--- src/rtl/io_ring_pwr_pkg.sv ---
// Shared types and helpers for the IO-ring power sequencer.
package io_ring_pwr_pkg;

    localparam int DEF_NUM_SEG     = 4;
    localparam int DEF_SETTLE_W    = 8;
    localparam int DEF_SYNC_STAGES = 2;
    localparam int MAX_SEG         = 16;

    typedef enum logic [3:0] {
        OFF, WAIT_SUP, SETTLE, REL_ISO, REL_WAIT, DRV_EN,
        ON, DRV_DIS, DIS_WAIT, ISO_ON, FAULT
    } pwr_state_t;

    // Lowest set bit of mask at index >= from, or -1 if there is none.
    function automatic int next_set(input logic [MAX_SEG-1:0] mask, input int from);
        int idx;
        idx = -1;
        for (int i = MAX_SEG - 1; i >= 0; i--)
            if (i >= from && mask[i]) idx = i;
        return idx;
    endfunction

endpackage

--- src/rtl/io_ring_pwr_sync.sv ---
// Multi-flop synchronizer for a vector of quasi-static supply-good levels.
module io_ring_pwr_sync #(
    parameter int W      = 1,
    parameter int STAGES = 2
) (
    input  logic         clk,
    input  logic         rst,
    input  logic [W-1:0] d,
    output logic [W-1:0] q
);

    logic [STAGES-1:0][W-1:0] pipe;

    // Reset to "not ok" so nothing is trusted until the chain has filled.
    always_ff @(posedge clk or posedge rst) begin
        if (rst) pipe <= '0;
        else     pipe <= {pipe[STAGES-2:0], d};
    end

    assign q = pipe[STAGES-1];

endmodule

--- src/rtl/io_ring_pwr_seq.sv ---
// Pad-ring power sequencer: staggered isolation release, driver enable,
// ordered power-down and latched supply-loss fault.
module io_ring_pwr_seq
    import io_ring_pwr_pkg::*;
#(
    parameter int NUM_SEG     = DEF_NUM_SEG,
    parameter int SETTLE_W    = DEF_SETTLE_W,
    parameter int SYNC_STAGES = DEF_SYNC_STAGES,
    localparam int IDX_W      = (NUM_SEG > 1) ? $clog2(NUM_SEG) : 1
) (
    input  logic                clk_i,
    input  logic                rst_i,
    input  logic                vdd_ok_i,
    input  logic [NUM_SEG-1:0]  vddio_ok_i,
    input  logic [NUM_SEG-1:0]  seg_mask_i,
    input  logic [SETTLE_W-1:0] settle_i,
    input  logic                pwr_up_req_i,
    input  logic                pwr_dn_req_i,
    output logic [NUM_SEG-1:0]  seg_iso_o,
    output logic [NUM_SEG-1:0]  seg_drv_en_o,
    output logic                busy_o,
    output logic                ready_o,
    output logic                fault_o,
    output logic [IDX_W-1:0]    fault_seg_o
);

    localparam logic [SETTLE_W-1:0] ONE = SETTLE_W'(1);

    pwr_state_t          state, nxt;
    logic [NUM_SEG:0]    sync_q;
    logic                vdd_s;
    logic [NUM_SEG-1:0]  vddio_s, act_mask, fail_vec, iso_q, drv_q;
    logic [SETTLE_W-1:0] cnt, settle_eff;
    logic [IDX_W-1:0]    ptr, fault_seg_q;
    logic                ready_q, fault_q, sup_ok, live, loss, expired, load;
    int                  from_idx, nidx, fidx;

    io_ring_pwr_sync #(.W(NUM_SEG + 1), .STAGES(SYNC_STAGES)) u_sync (
        .clk (clk_i),
        .rst (rst_i),
        .d   ({vdd_ok_i, vddio_ok_i}),
        .q   (sync_q)
    );
    assign vdd_s   = sync_q[NUM_SEG];
    assign vddio_s = sync_q[NUM_SEG-1:0];

    always_comb begin
        fail_vec   = act_mask & ~vddio_s;
        sup_ok     = vdd_s && (fail_vec == '0);
        live       = state inside {SETTLE, REL_ISO, REL_WAIT, DRV_EN, ON};
        loss       = live && !sup_ok;
        expired    = (cnt <= ONE);
        settle_eff = (settle_i == '0) ? ONE : settle_i;
        from_idx   = (state == SETTLE) ? 0 : int'(ptr) + 1;
        nidx       = next_set(MAX_SEG'(act_mask), from_idx);
        fidx       = next_set(MAX_SEG'(fail_vec), 0);
    end

    always_ff @(posedge clk_i or posedge rst_i) begin
        if (rst_i) state <= OFF;
        else       state <= nxt;
    end

    // Supply loss outranks everything; a down request outranks an up request.
    always_comb begin
        nxt = state;
        unique case (state)
            OFF:      if (!pwr_dn_req_i && pwr_up_req_i && seg_mask_i != '0) nxt = WAIT_SUP;
            WAIT_SUP: if (pwr_dn_req_i) nxt = ISO_ON;
                      else if (sup_ok) nxt = SETTLE;
            SETTLE:   if (loss) nxt = FAULT;
                      else if (pwr_dn_req_i) nxt = ISO_ON;
                      else if (expired) nxt = REL_ISO;
            REL_ISO:  if (loss) nxt = FAULT;
                      else if (pwr_dn_req_i) nxt = DRV_DIS;
                      else nxt = REL_WAIT;
            REL_WAIT: if (loss) nxt = FAULT;
                      else if (pwr_dn_req_i) nxt = DRV_DIS;
                      else if (expired) nxt = (nidx < 0) ? DRV_EN : REL_ISO;
            DRV_EN:   if (loss) nxt = FAULT;
                      else if (pwr_dn_req_i) nxt = DRV_DIS;
                      else nxt = ON;
            ON:       if (loss) nxt = FAULT;
                      else if (pwr_dn_req_i) nxt = DRV_DIS;
            DRV_DIS:  nxt = expired ? ISO_ON : DIS_WAIT;
            DIS_WAIT: if (expired) nxt = ISO_ON;
            ISO_ON:   nxt = OFF;
            FAULT:    if (pwr_dn_req_i) nxt = OFF;
            default:  nxt = OFF;
        endcase
    end

    // The power-down wait starts on entry to DRV_DIS, so DRV_DIS counts as its first cycle.
    assign load = (state == WAIT_SUP && nxt == SETTLE) ||
                  (state == REL_ISO && nxt == REL_WAIT) || (nxt == DRV_DIS);

    always_ff @(posedge clk_i or posedge rst_i) begin
        if (rst_i) begin
            cnt         <= '0;
            ptr         <= '0;
            act_mask    <= '0;
            iso_q       <= '1;
            drv_q       <= '0;
            ready_q     <= 1'b0;
            fault_q     <= 1'b0;
            fault_seg_q <= '0;
        end else begin
            if (state == OFF && nxt == WAIT_SUP) act_mask <= seg_mask_i;
            else if (nxt == OFF)                 act_mask <= '0;

            if (load)            cnt <= settle_eff;
            else if (!expired)   cnt <= cnt - ONE;

            if (nxt == REL_ISO && (state == SETTLE || state == REL_WAIT))
                ptr <= IDX_W'(nidx);

            if (nxt == ISO_ON || nxt == FAULT)           iso_q      <= '1;
            else if (state == REL_ISO && nxt == REL_WAIT) iso_q[ptr] <= 1'b0;

            drv_q   <= (nxt == ON) ? act_mask : '0;
            ready_q <= (state == ON) && (nxt == ON);

            if (state != FAULT && nxt == FAULT) begin
                fault_q     <= 1'b1;
                fault_seg_q <= (fidx < 0) ? '0 : IDX_W'(fidx);
            end else if (state == FAULT && nxt == OFF) begin
                fault_q     <= 1'b0;
            end
        end
    end

    // Safe values are forced combinationally in the cycle the loss is seen.
    always_comb begin
        seg_iso_o    = loss ? '1 : iso_q;
        seg_drv_en_o = loss ? '0 : drv_q;
        busy_o       = !(state inside {OFF, ON, FAULT});
        ready_o      = ready_q;
        fault_o      = fault_q;
        fault_seg_o  = fault_seg_q;
    end

endmodule
--- config.mk ---
export PLATFORM = asap7
export DESIGN_NAME = io_ring_pwr_seq
export DESIGN_NICKNAME = d
export VERILOG_FILES = /design/src/rtl/io_ring_pwr_pkg.sv /design/src/rtl/io_ring_pwr_sync.sv /design/src/rtl/io_ring_pwr_seq.sv
export SDC_FILE = /design/constraint.sdc
export NUM_CORES = 1
export LEC_CHECK = 0
export BUFFER_PORTS_ARGS = -buffer_cell BUFx4_ASAP7_75t_R
export CORE_MARGIN = 1.5
export CORE_UTILIZATION = 25
export CORNER = WC
export DETAILED_ROUTE_END_ITERATION = 10
export MAX_ROUTING_LAYER = M5
export PLACE_DENSITY_LB_ADDON = 0.15
export SETUP_SLACK_MARGIN = 15.0
export SLEW_MARGIN = 10
export SYNTH_ARGS = -nofsm -noshare
export SYNTH_HDL_FRONTEND = slang
export SYNTH_SLANG_ARGS = --single-unit
--- constraint.sdc ---
# times in ps, capacitances in fF
create_clock -name clk_i -period 580 [get_ports clk_i]
set_clock_uncertainty 5 [all_clocks]
set_input_delay 58 -clock clk_i [delete_from_list [all_inputs] [get_ports clk_i]]
set_output_delay 58 -clock clk_i [all_outputs]
set_load 2 [all_outputs]
Yosys cells after proc, flatten, opt, wreduce, memory -nomap -nowiden
Cells that the tools add are included.
Storage, ports and cells
  output and inout bits: 13
  bits of input ports: 21
  register bits after elaboration: 40
Operators by class
  mux-type cells: 44
  add/subtract/negate cells: 2
  $lt $le $gt $ge: 9
  reduce and logical (&&, ||, !) cells: 33
  equality and inequality tests: 19
  bitwise operators: 4
Operators with widths (count)
  2-to-1 mux 32 bit: 8
  2-to-1 mux 4 bit: 22
  < comparator 32 x 1 -> 1 bit (second input constant): 2
  case mux 4 bit (10 select lines): 1
  equality test 4 x 3 -> 1 bit (second input constant): 7
  2-to-1 mux 8 bit: 3
  equality test 4 x 2 -> 1 bit (second input constant): 4
  equality test 4 bit (second input constant): 4
  logical AND 1 bit: 16
  logical NOT 4 bit: 3
  bitwise AND 4 bit: 2
  equality test 4 x 1 -> 1 bit (second input constant): 2
  less-or-equal comparator 8 x 1 -> 1 bit (second input constant): 1
  logical NOT 8 bit: 1
  NOT 4 bit: 2
  subtractor 8 x 1 -> 8 bit (second input constant): 1
  greater-or-equal comparator 1 x 3 -> 1 bit (first input constant): 2
  greater-or-equal comparator 2 x 3 -> 1 bit (first input constant): 2
  2-to-1 mux 3 bit: 2
  nonzero test 2 bit: 3
  2-to-1 mux 1 bit: 5
  nonzero test 5 bit: 1
  logical OR 1 bit: 4
  2-to-1 mux 2 bit: 2
  9 further kinds: 11

Logic depth before layout (Yosys ltp)
Gate-level depths: netlist of the first run.
  depth in word-level cells: 19
  depth in mapped cells: 10

Modules after synthesis
Synthesis of the first run repeated with hierarchy kept, for this count alone.
Unflattened totals
  cells, all modules: 259
  area, all modules: 36.290 µm²
Modules (own cells, without submodules)
  io_ring_pwr_seq: area an instance 31.289 µm², sequential area each 11.372 µm², cells an instance 232, times used 1
  io_ring_pwr_sync: area an instance 5.001 µm², sequential area each 3.791 µm², cells an instance 27, times used 1

Worst setup path before layout of the first run
OpenSTA, ideal clock, no wires.
  path kind: register -> register
  start point: register act_mask[0]
  end point: register ptr[1]
  period minus slack after synthesis: 589.6 ps
  path slack: -9.6 ps
  stages on the path, launching flop included: 11
  setup time: 10.6 ps
  required time: 564.4 ps
  data arrival time: 574.0 ps
  cells stage by stage: DFFASRHQNx1 > INVx1 > AO221x2 > OR2x2 > BUFx6f > OR5x1 > AO32x1 > OR4x1 > OA21x2 > OA211x2 > BUFx6f
On the way
  word-level cells in the longest chain between the ends: 10
Ends and longest elaborated chain
  start, declared: line io_ring_pwr_seq.sv:32  | logic [NUM_SEG-1:0] vddio_s, act_mask, fail_vec, iso_q, drv_q;
  start signal, assigned: line io_ring_pwr_seq.sv:108  | if (state == OFF && nxt == WAIT_SUP) act_mask <= seg_mask_i;
  logical AND 1 bit: line io_ring_pwr_pkg.sv:19  | if (i >= from && mask[i]) idx = i;
  2-to-1 mux 32 bit: line io_ring_pwr_pkg.sv:19
  < comparator 32 x 1 -> 1 bit: line io_ring_pwr_seq.sv:79  | else if (expired) nxt = (nidx < 0) ? DRV_EN : REL_ISO;
  2-to-1 mux 3 bit: line io_ring_pwr_seq.sv:79
  2-to-1 mux 4 bit: line io_ring_pwr_seq.sv:79
  2-to-1 mux 4 bit: line io_ring_pwr_seq.sv:78  | else if (pwr_dn_req_i) nxt = DRV_DIS;
  2-to-1 mux 4 bit: line io_ring_pwr_seq.sv:77  | REL_WAIT: if (loss) nxt = FAULT;
  case mux 4 bit (10 select lines): line io_ring_pwr_seq.sv:67  | unique case (state)
  equality test 4 x 2 -> 1 bit: line io_ring_pwr_seq.sv:114  | if (nxt == REL_ISO && (state == SETTLE || state == REL_WAIT))
  logical AND 1 bit: line io_ring_pwr_seq.sv:114
  end signal, assigned: line io_ring_pwr_seq.sv:115  | ptr <= IDX_W'(nidx);
  end, declared: line io_ring_pwr_seq.sv:34  | logic [IDX_W-1:0] ptr, fault_seg_q;
Several ways; a longest one is shown, not always the timed one.
A chain may end at the register's enable or synchronous reset.

Worst setup path in the final report of the first run
  start point: register act_mask[0]
  end point: register cnt[4]
On the way
  word-level cells in the longest chain between the ends: 13
Ends and longest elaborated chain
  logical AND 1 bit: line io_ring_pwr_pkg.sv:19
  2-to-1 mux 32 bit: line io_ring_pwr_pkg.sv:19
  < comparator 32 x 1 -> 1 bit: line io_ring_pwr_seq.sv:79
  2-to-1 mux 3 bit: line io_ring_pwr_seq.sv:79
  2-to-1 mux 4 bit: line io_ring_pwr_seq.sv:79
  2-to-1 mux 4 bit: line io_ring_pwr_seq.sv:78
  2-to-1 mux 4 bit: line io_ring_pwr_seq.sv:77
  case mux 4 bit (10 select lines) *: line io_ring_pwr_seq.sv:67
  equality test 4 x 2 -> 1 bit or equality test 4 x 3 -> 1 bit (tied branches): line io_ring_pwr_seq.sv:94, io_ring_pwr_seq.sv:95
  logical AND 1 bit (on tied branches): line io_ring_pwr_seq.sv:94, io_ring_pwr_seq.sv:95
  logical OR 1 bit: line io_ring_pwr_seq.sv:94  | assign load = (state == WAIT_SUP && nxt == SETTLE) ||
  logical OR 1 bit *: line io_ring_pwr_seq.sv:95  | (state == REL_ISO && nxt == REL_WAIT) || (nxt == DRV_DIS);
  inequality test 2 x 1 -> 1 bit (no line) or 2-to-1 mux 8 bit (tied branches)
  end signal, assigned: line io_ring_pwr_seq.sv:111  | if (load) cnt <= settle_eff;
  end signal, assigned: line io_ring_pwr_seq.sv:112  | else if (!expired) cnt <= cnt - ONE;
  end, declared: line io_ring_pwr_seq.sv:33  | logic [SETTLE_W-1:0] cnt, settle_eff;
Every way passes the cells marked *; elsewhere a longest branch is shown, timed or not.

==> results of run 1 <==
## flip-flops by register name, indices dropped and copies added, names as in the netlist
register	flops
act_mask	4
ptr	2
drv_q	4
fault_seg_o	2
state	4
u_sync.pipe	5
fault_o	1
cnt	8
ready_o	1
iso_q	4
u_sync.q	5
## cells in the mapped netlist (all sizes together) (5+ instances only)
master	n	share of area, %
DFFASRHQN	40	45
INV	31	4.1
AO21	23	6.0
NAND2	17	4.6
AND3	14	3.6
OR3	13	3.4
AND2	12	3.1
BUF	11	2.9
NOR2	11	2.9
OR2	8	2.1
AND4	7	2.1
OA21	7	2.1
OR4	6	1.8
XNOR2	6	2.9
AO22	5	1.9
## what timing repair did
item / in CTS / in global routing
hold buffers: 5 / 5
pin swaps: 0 / 2
setup endpoints to repair: 10 / 12
hold endpoints to repair: 5 / 5
gates resized for setup: 1 / 6
setup buffers: 1 / 3
## area by class of cell
class	instances	area share [%]
multi-input combinational	156	36.7
sequential	40	34.3
timing repair buffer	70	14.3
tap	84	5.55
tie	40	3.96
inverter	31	3.20
clock buffer	6	1.62
clock inverter	2	0.363
## routing by layer
metal  vias up  global-route usage [%]  wire length [um]
M1         993                       -                 -
M2        1377                    10.3               330
M3          97                    8.45               357
M4          16                    1.30                41
M5           0                    1.00                18
M6           0                       -                 0
M7           -                       -                 0
## logic make-up (layout without fill, tap and decap cells)
family,after synthesis,in the layout,share of synthesized area (%)
and+or+nand+nor,92,92,25.3
AOI/OAI and AO/OA,56,56,18.8
buffers and inverters,42,109,6.93
DFF,40,40,45.1
xor gates and xnor gates,8,8,3.81
other,1,40,0.130
## final timing paths
path | startpoint | end | slack (ps) | cells after the start
max in group asynchronous | rst_i | state[2] | 407 | 3
min reg2reg | u_sync.pipe[4] | u_sync.q[4] | 62 | 1
max reg2reg | act_mask[0] | cnt[4] | 30 | 9
min in group asynchronous | rst_i | u_sync.pipe[2] | 11 | 2
max | act_mask[0] | cnt[4] | 30 | 9
min | settle_i[6] | cnt[6] | 9 | 2
## critical path, stage by stage, from the launching register on
cell,delay (ps)
DFFASRHQNx1,98
INVx2,22
AO221x2,69
OR2x2,50
OR5x1,80
AO32x1,63
AO21x2,53
BUFx3,41
AND4x1,29
AO21x1,33
## through the flow
stage	utilization (%)	hold WS [ps]	setup TNS, ps
after detailed placement	32.1	62.8	0
after global placement	32.1	62.6	0
after CTS	33.1	2.08	0
after global routing	33.7	5.37	0
final	33.7	8.75	0
after floorplan	-	34.1	-12.0
## power groups by stage
stage               registers, mW  logic, mW  clock network (mW)
finish                     0.0937      0.170              0.0406
global route               0.0951      0.180              0.0440
CTS                        0.0947      0.166              0.0420
detailed placement         0.0965      0.164                   0
global placement           0.0964      0.165                   0
floorplan                  0.0954      0.129                   0
==> results.py, run 1 <==
metrics = {
    "outcome": {
        "status": "completed",
    },
    "place": {
        "place.detailed.hpwl_um": 596,
        "gp_congestion": 0.591,
        "pre_cts_slack_ps": 10.8,
        "dp_cells": 407,
        "placed_area_um2": 42.0,
        "portBuffers": 33,
    },
    "cells_and_area": {
        "layout-drive-gt1-share_pct": 37.1,
        "fin_area_um2": 44.1,
        "diodes": 0,
        "nets": 365,
        "multiInputGateArea_um2": 16.2,
        "regArea_um2": 15.2,
        "final_cell_mix": "DFFASRHQNx1 (40), TIEHIx1 (40), BUFx4 (38)",
        "fin_cells": 429,
        "areaGrowthSynthToFinish_pct": 31.2,
        "nFillCells": 665,
    },
    "cts": {
        "clk_pin_slew_ps": 37,
        "clockBufferDepth": 2,
        "cts_tree": "done",
        "htreeDepth": 2,
        "clkSinkCount": 40,
        "cts_buffers": 5,
        "clock_latency_ps": 81,
        "root_buffer": "BUFx4",
    },
    "detailed_routing": {
        "detail_route.vias_per_cell": 5.79,
        "dr_total_vias": 2483,
        "drc_errors": 0,
        "wl_per_cell_um": 1.74,
        "wl_um": 748,
        "drt_iter0_markers": 67,
        "drtPass1Iterations": 3,
        "ant_nets": 0,
    },
    "critical_path": {
        "arrival_ps": 621,
        "path_max_fanout": 8,
        "crit_type": "flop to flop",
        "critPathRequiredTime_ps": 652,
        "crit_path_end_kind": "flop",
        "cp-start-kind": "flop",
    },
    "power_and_ir_drop": {
        "p_seq_share_pct": 30.8,
        "p_comb_share_pct": 55.8,
        "power_frac_clock_pct": 13.4,
        "p_int_mw": 0.189,
        "ir_drop_mv": 1.40,
        "p_sw_mw": 0.114,
        "p_total_mw": 0.304,
        "switching_share_pct": 37.6,
        "powerDensity_mw_per_mm2": 6890,
        "p_leak_nw": 459,
    },
    "grt": {
        "grt.overflow.total": 0,
        "grt_use_total_pct": 5.64,
        "grt_max_degree": 23,
        "grt_pass1_wl_um": 1180,
        "grt_pass1_vias": 2295,
    },
    "timing": {
        "max_slew_margin_pct": 49.2,
        "rsz0062_at_grt": "no",
        "tightestPinTransition_ps": 163,
        "setup_ws_ps": 30.5,
        "post-route-period-util_pct": 94.7,
        "setup_violations": 0,
        "period_needed_ps": 550,
        "max_freq_mhz": 1820,
        "hold_viol_final": 0,
        "finalMaxSlewViolations": 0,
    },
    "logic_synthesis": {
        "async_flop_share_pct": 100,
        "ys_ff_latch": 40,
        "syn_avg_cell_area_um2": 0.141,
        "yosysWarnings": 1,
        "synth_area_um2": 33.7,
        "synth_ff_type": "DFFASRHQNx1",
        "syn_inst": 239,
        "ys_seq_area_share_pct": 45.1,
        "yosysUniqueCellTypes": 35,
    },
    "job": {
        "drv_cap": 0,
    },
    "floorplan": {
        "die-area_um2": 213,
        "io_pins": 34,
        "initial_core_util_pct": 25.7,
        "coreArea_um2": 131,
        "rows": 42,
        "die_w_um": 14.6,
        "die_h_um": 14.6,
    },
    "hold_path": {
        "worstHoldPathType": "input port to flop",
    },
}
(Power assumes the default switching activity.)
==> inputs of run 2 (changes only) <==
--- a/config.mk
+++ b/config.mk
@@ -6,7 +6,6 @@
 export NUM_CORES = 1
 export LEC_CHECK = 0
 export BUFFER_PORTS_ARGS = -buffer_cell BUFx4_ASAP7_75t_R
-export CORE_MARGIN = 1.5
 export CORE_UTILIZATION = 25
 export CORNER = WC
 export DETAILED_ROUTE_END_ITERATION = 10
==> results.py, run 2 (synthesis results as in run 1) <==
metrics = {
    "floorplan": {
        "die_h_um": 13.6,
        "coreArea_um2": 131,
        "die_w_um": 13.6,
        "rows": 42,
        "io_pins": 34,
        "initial_core_util_pct": 25.7,
        "die-area_um2": 185,
    },
    "critical_path": {
        "path_max_fanout": 12,
        "max_stage_delay_ps": 96,
        "rrSetupSlack_ps": 26,
        "path_delay_family": "simple AND/OR/NAND/NOR gates",
        "r2r_start": "state[1]",
        "cp_num_cells": 10,
        "path_buf_inv": 2,
        "cp-startpoint": "state[1]",
        "arrival_ps": 626,
        "crit_path_end_kind": "flop",
        "critPathRequiredTime_ps": 653,
        "r2r_end": "ptr[1]",
        "cp-start-kind": "flop",
        "endpoint": "ptr[1]",
        "crit_type": "flop to flop",
        "reg2reg_depth": 10,
        "slowest_stage": "DFFASRHQNx1",
        "path_cells": "BUFx6f, NAND2x1, AND3x1, AND2x2, AOI221x1, AO32x1, BUFx2, OR4x1, OA21x2, OA211x2",
    },
    "cells_and_area": {
        "largest_reg_flops": 8,
        "layout-drive-gt1-share_pct": 36.6,
        "diodes": 0,
        "final_cell_mix": "DFFASRHQNx1 (40), TIEHIx1 (40), BUFx4 (38)",
        "nets": 364,
        "nFillCells": 644,
        "areaGrowthSynthToFinish_pct": 31.2,
        "regMostFlops": "cnt",
    },
    "detailed_routing": {
        "detail_route.vias_per_cell": 5.85,
        "drt_iter0_markers": 116,
        "drtPass1Iterations": 4,
        "wl_per_cell_um": 1.67,
        "wl_um": 716,
        "ant_nets": 0,
        "drc_errors": 0,
        "dr_total_vias": 2505,
    },
    "place": {
        "gp_congestion": 0.645,
        "portBuffers": 33,
        "place.detailed.hpwl_um": 571,
        "pre_cts_slack_ps": 6.14,
    },
    "timing": {
        "rsz0062_at_grt": "no",
        "max_freq_mhz": 1810,
        "finalMaxSlewViolations": 0,
        "period_needed_ps": 554,
        "setup_violations": 0,
        "tightestPinTransition_ps": 200,
        "max_slew_margin_pct": 37.4,
        "setup_ws_ps": 26.5,
        "post-route-period-util_pct": 95.4,
        "hold_viol_final": 0,
        "hold-worst-slack_ps": 6.60,
    },
    "cts": {
        "clk_pin_slew_ps": 35,
        "cts_tree": "done",
        "htreeDepth": 2,
        "clockBufferDepth": 2,
        "clkSinkCount": 40,
        "root_buffer": "BUFx4",
        "cts_buffers": 5,
        "clock_latency_ps": 80,
    },
    "hold_path": {
        "worstHoldPathType": "input port to flop",
    },
    "power_and_ir_drop": {
        "ir_drop_mv": 1.62,
        "p_leak_nw": 462,
        "powerDensity_mw_per_mm2": 6930,
    },
    "grt": {
        "grt_pass1_vias": 2301,
        "grt.overflow.total": 0,
        "grt_use_m2_pct": 11.8,
        "grt_pass1_wl_um": 1150,
        "m3_usage_pct": 9.86,
        "grt_max_degree": 29,
        "grt_use_total_pct": 6.45,
        "grt_busiest_layer": "M2",
        "grtUsagem4_pct": 1.49,
    },
    "outcome": {
        "status": "completed",
    },
    "job": {
        "drv_cap": 0,
    },
}
## run 2: cell types whose count changed in the layout (fill, tap and decap cells not counted), sizes merged
| cell | delta |
|---|---|
| INV | -1 |
## run 2: worst min-delay path by stage
stage	to	depth (start not counted)	from	slack, ps
floorplan	u_sync.pipe[0]	0	vddio_ok_i[0]	34
global placement	u_sync.q[3]	1	u_sync.pipe[3]	63
detailed placement	u_sync.q[0]	1	u_sync.pipe[0]	63
CTS	u_sync.pipe[0]	2	vddio_ok_i[0]	4
global route	u_sync.pipe[2]	2	vddio_ok_i[2]	0.3
finish	u_sync.pipe[0]	2	vddio_ok_i[0]	7
## run 2: area by class of cell
type | count | area (um2) | share of cell area, %
tie | 40 | 1.75 | 3.96
inverter | 31 | 1.40 | 3.17
sequential | 40 | 15.2 | 34.3
clock inverter | 1 | 0.0729 | 0.165
multi-input combinational | 156 | 16.3 | 36.9
tap | 84 | 2.45 | 5.55
timing repair buffer | 69 | 6.24 | 14.1
clock buffer | 7 | 0.787 | 1.78
## run 2: metal layers
layer | vias up | share of wire, % | routed length [um]
M7 | - | 0 | 0
M6 | 0 | 0 | 0
M5 | 0 | 2.0 | 14
M4 | 17 | 5.7 | 41
M3 | 98 | 49 | 350
M2 | 1399 | 43 | 309
M1 | 991 | - | -
## run 2: timing repair
item | 4_1_cts | 5_1_grt
endpoints found under the hold margin | 5 | 0
pin swaps | 0 | 4
hold buffers | 5 | 0
setup buffers | 3 | 7
gates resized for setup | 1 | 6
setup endpoints to repair | 14 | 18
## run 2: metrics by stage
step                      total power, mW  area (um2)  setup TNS [ps]  instances  util, %
after floorplan                     0.224        35.4           -12.0        278        -
after global placement              0.259        41.8               0        405     31.9
after detailed placement            0.259        41.8               0        405     31.9
after CTS                           0.303        43.4               0        421     33.1
after global routing                0.320        44.2               0        428     33.7
final                               0.306        44.2               0        428     33.7
## run 2: where the power goes
part / switching (mW) / total, mW / internal, mW
logic: 0.0799 / 0.172 / 0.0922
registers: 0.0142 / 0.0933 / 0.0791
clock network: 0.0204 / 0.0401 / 0.0197
==> inputs of run 3 (changes only) <==
--- a/config.mk
+++ b/config.mk
@@ -5,7 +5,7 @@
 export SDC_FILE = /design/constraint.sdc
 export NUM_CORES = 1
 export LEC_CHECK = 0
-export BUFFER_PORTS_ARGS = -buffer_cell BUFx4_ASAP7_75t_R
+export BUFFER_PORTS_ARGS = -buffer_cell BUFx2_ASAP7_75t_R
 export CORE_UTILIZATION = 25
 export CORNER = WC
 export DETAILED_ROUTE_END_ITERATION = 10
==> results.py, run 3 (synthesis results as in run 1) <==
metrics = {
    "detailed_routing": {
        "drt_iter0_markers": 73,
        "wl_per_cell_um": 1.65,
        "drc_errors": 0,
        "wl_um": 729,
        "detail_route.vias_per_cell": 5.80,
        "drtPass1Iterations": 3,
        "dr_total_vias": 2569,
        "ant_nets": 0,
    },
    "place": {
        "pre_cts_slack_ps": 21.8,
        "placed_area_um2": 41.2,
        "gp_congestion": 0.635,
        "dp_cells": 410,
        "place.detailed.hpwl_um": 565,
        "portBuffers": 33,
    },
    "cts": {
        "clkSinkCount": 40,
        "cts_buffers": 5,
        "cts_tree": "done",
        "clockBufferDepth": 2,
        "clock_latency_ps": 81,
        "clk_pin_slew_ps": 35,
        "htreeDepth": 2,
        "root_buffer": "BUFx4",
    },
    "timing": {
        "hold-worst-slack_ps": 16.2,
        "rsz0062_at_grt": "no",
        "max_freq_mhz": 1810,
        "period_needed_ps": 552,
        "finalMaxSlewViolations": 0,
        "post-route-period-util_pct": 95.1,
        "hold_viol_final": 0,
        "setup_violations": 0,
        "max_slew_margin_pct": 39.6,
        "setup_ws_ps": 28.2,
        "tightestPinTransition_ps": 193,
    },
    "critical_path": {
        "crit_path_end_kind": "flop",
        "path_max_fanout": 6,
        "slowest_stage": "DFFASRHQNx1",
        "path_cells": "INVx2, AO221x2, OR2x2, OR5x1, AO32x1, BUFx2, OR4x1, OA21x2, OA211x2",
        "rrSetupSlack_ps": 28,
        "path_buf_inv": 2,
        "arrival_ps": 622,
        "cp-start-kind": "flop",
        "critPathRequiredTime_ps": 650,
        "crit_type": "flop to flop",
        "max_stage_delay_ps": 99,
        "path_delay_family": "compound AO/OA/AOI/OAI gates",
    },
    "floorplan": {
        "initial_core_util_pct": 25.7,
        "die_w_um": 13.6,
        "io_pins": 34,
        "die_h_um": 13.6,
        "rows": 42,
        "coreArea_um2": 131,
        "die-area_um2": 185,
    },
    "grt": {
        "grt_pass1_wl_um": 1170,
        "grt.overflow.total": 0,
        "grt_pass1_vias": 2434,
        "grt_max_degree": 27,
        "grt_use_total_pct": 6.58,
    },
    "cells_and_area": {
        "layout_commonest_cell": "BUFx2",
        "final_cell_mix": "BUFx2 (79), DFFASRHQNx1 (40), TIEHIx1 (40)",
        "fin_area_um2": 44.1,
        "fin_cells": 443,
        "largest_reg_flops": 8,
        "regMostFlops": "cnt",
        "diodes": 0,
        "final_core_util_pct": 33.6,
        "areaGrowthSynthToFinish_pct": 31.0,
        "layout-drive-gt1-share_pct": 39.0,
        "nets": 380,
    },
    "power_and_ir_drop": {
        "ir_drop_mv": 1.27,
        "powerDensity_mw_per_mm2": 6800,
        "p_leak_nw": 440,
    },
    "job": {
        "drv_cap": 0,
    },
    "hold_path": {
        "worstHoldPathType": "input port to async pin",
    },
    "outcome": {
        "status": "completed",
    },
}
run 3: changes by cell type in the layout (fill, tap and decap cells not counted):
cell	change
BUFx6f	-1
AND3x4	-1
AND3x1	+1
BUFx3	+3
BUFx4	-33
AND2x4	-1
INVx3	-1
AND2x2	+1
BUFx2	+47
run 3: power breakdown:
| group | internal, mW | switching [mW] | total [mW] |
|---|---|---|---|
| Clock | 0.0192 | 0.0200 | 0.0392 |
| Sequential | 0.0791 | 0.0146 | 0.0938 |
| Combinational | 0.0878 | 0.0789 | 0.167 |
run 3: per-stage QoR:
stage / TNS, ps / total power, mW
2_1_floorplan: -12.0 / 0.224
5_1_grt: 0 / 0.312
6_report: 0 / 0.300
3_5_place_dp: 0 / 0.255
3_3_place_gp: 0 / 0.256
4_1_cts: 0 / 0.297
run 3: layout make-up:
| class | instances | area (um2) |
|---|---|---|
| fillers | 656 | 87.0 |
| multi-input cells | 156 | 16.1 |
| flip-flops and latches | 40 | 15.2 |
| repair buffers | 85 | 6.42 |
| well taps | 84 | 2.45 |
| tie cells | 40 | 1.75 |
| inverters | 31 | 1.40 |
| clock buffers | 7 | 0.787 |
run 3: worst paths after layout:
path                       depth (start not counted)        endpoint            from
max                                                9          ptr[1]     act_mask[1]
min                                                2  u_sync.pipe[1]           rst_i
max reg2reg                                        9          ptr[1]     act_mask[1]
min reg2reg                                        1     u_sync.q[3]  u_sync.pipe[3]
max in group asynchronous                          3          ptr[1]           rst_i
min in group clk_i                                 3  u_sync.pipe[1]   vddio_ok_i[1]
run 3: worst reg2reg max path: cells and delay by family (launching register included):
kind	cells	stage delay, ps
compound gates	4	201
simple gates	3	186
flops	1	99
buf+inv	2	55
run 3: per-layer routing:
metal | vias up | GRT usage [%] | routed length, um
M1 | 1022 | - | -
M2 | 1413 | 11.0 | 305
M3 | 107 | 10.4 | 359
M4 | 27 | 1.74 | 42
M5 | 0 | 1.36 | 22
M6 | 0 | - | 0
M7 | - | - | 0
run 3: timing repair:
item / in CTS / in global routing
gates resized for setup: 1 / 3
endpoints found under the setup margin: 1 / 13
hold buffers: 18 / 3
setup buffers: 1 / 4
pin swaps: 0 / 2
cloned: 0 / 0
endpoints found under the hold margin: 13 / 3
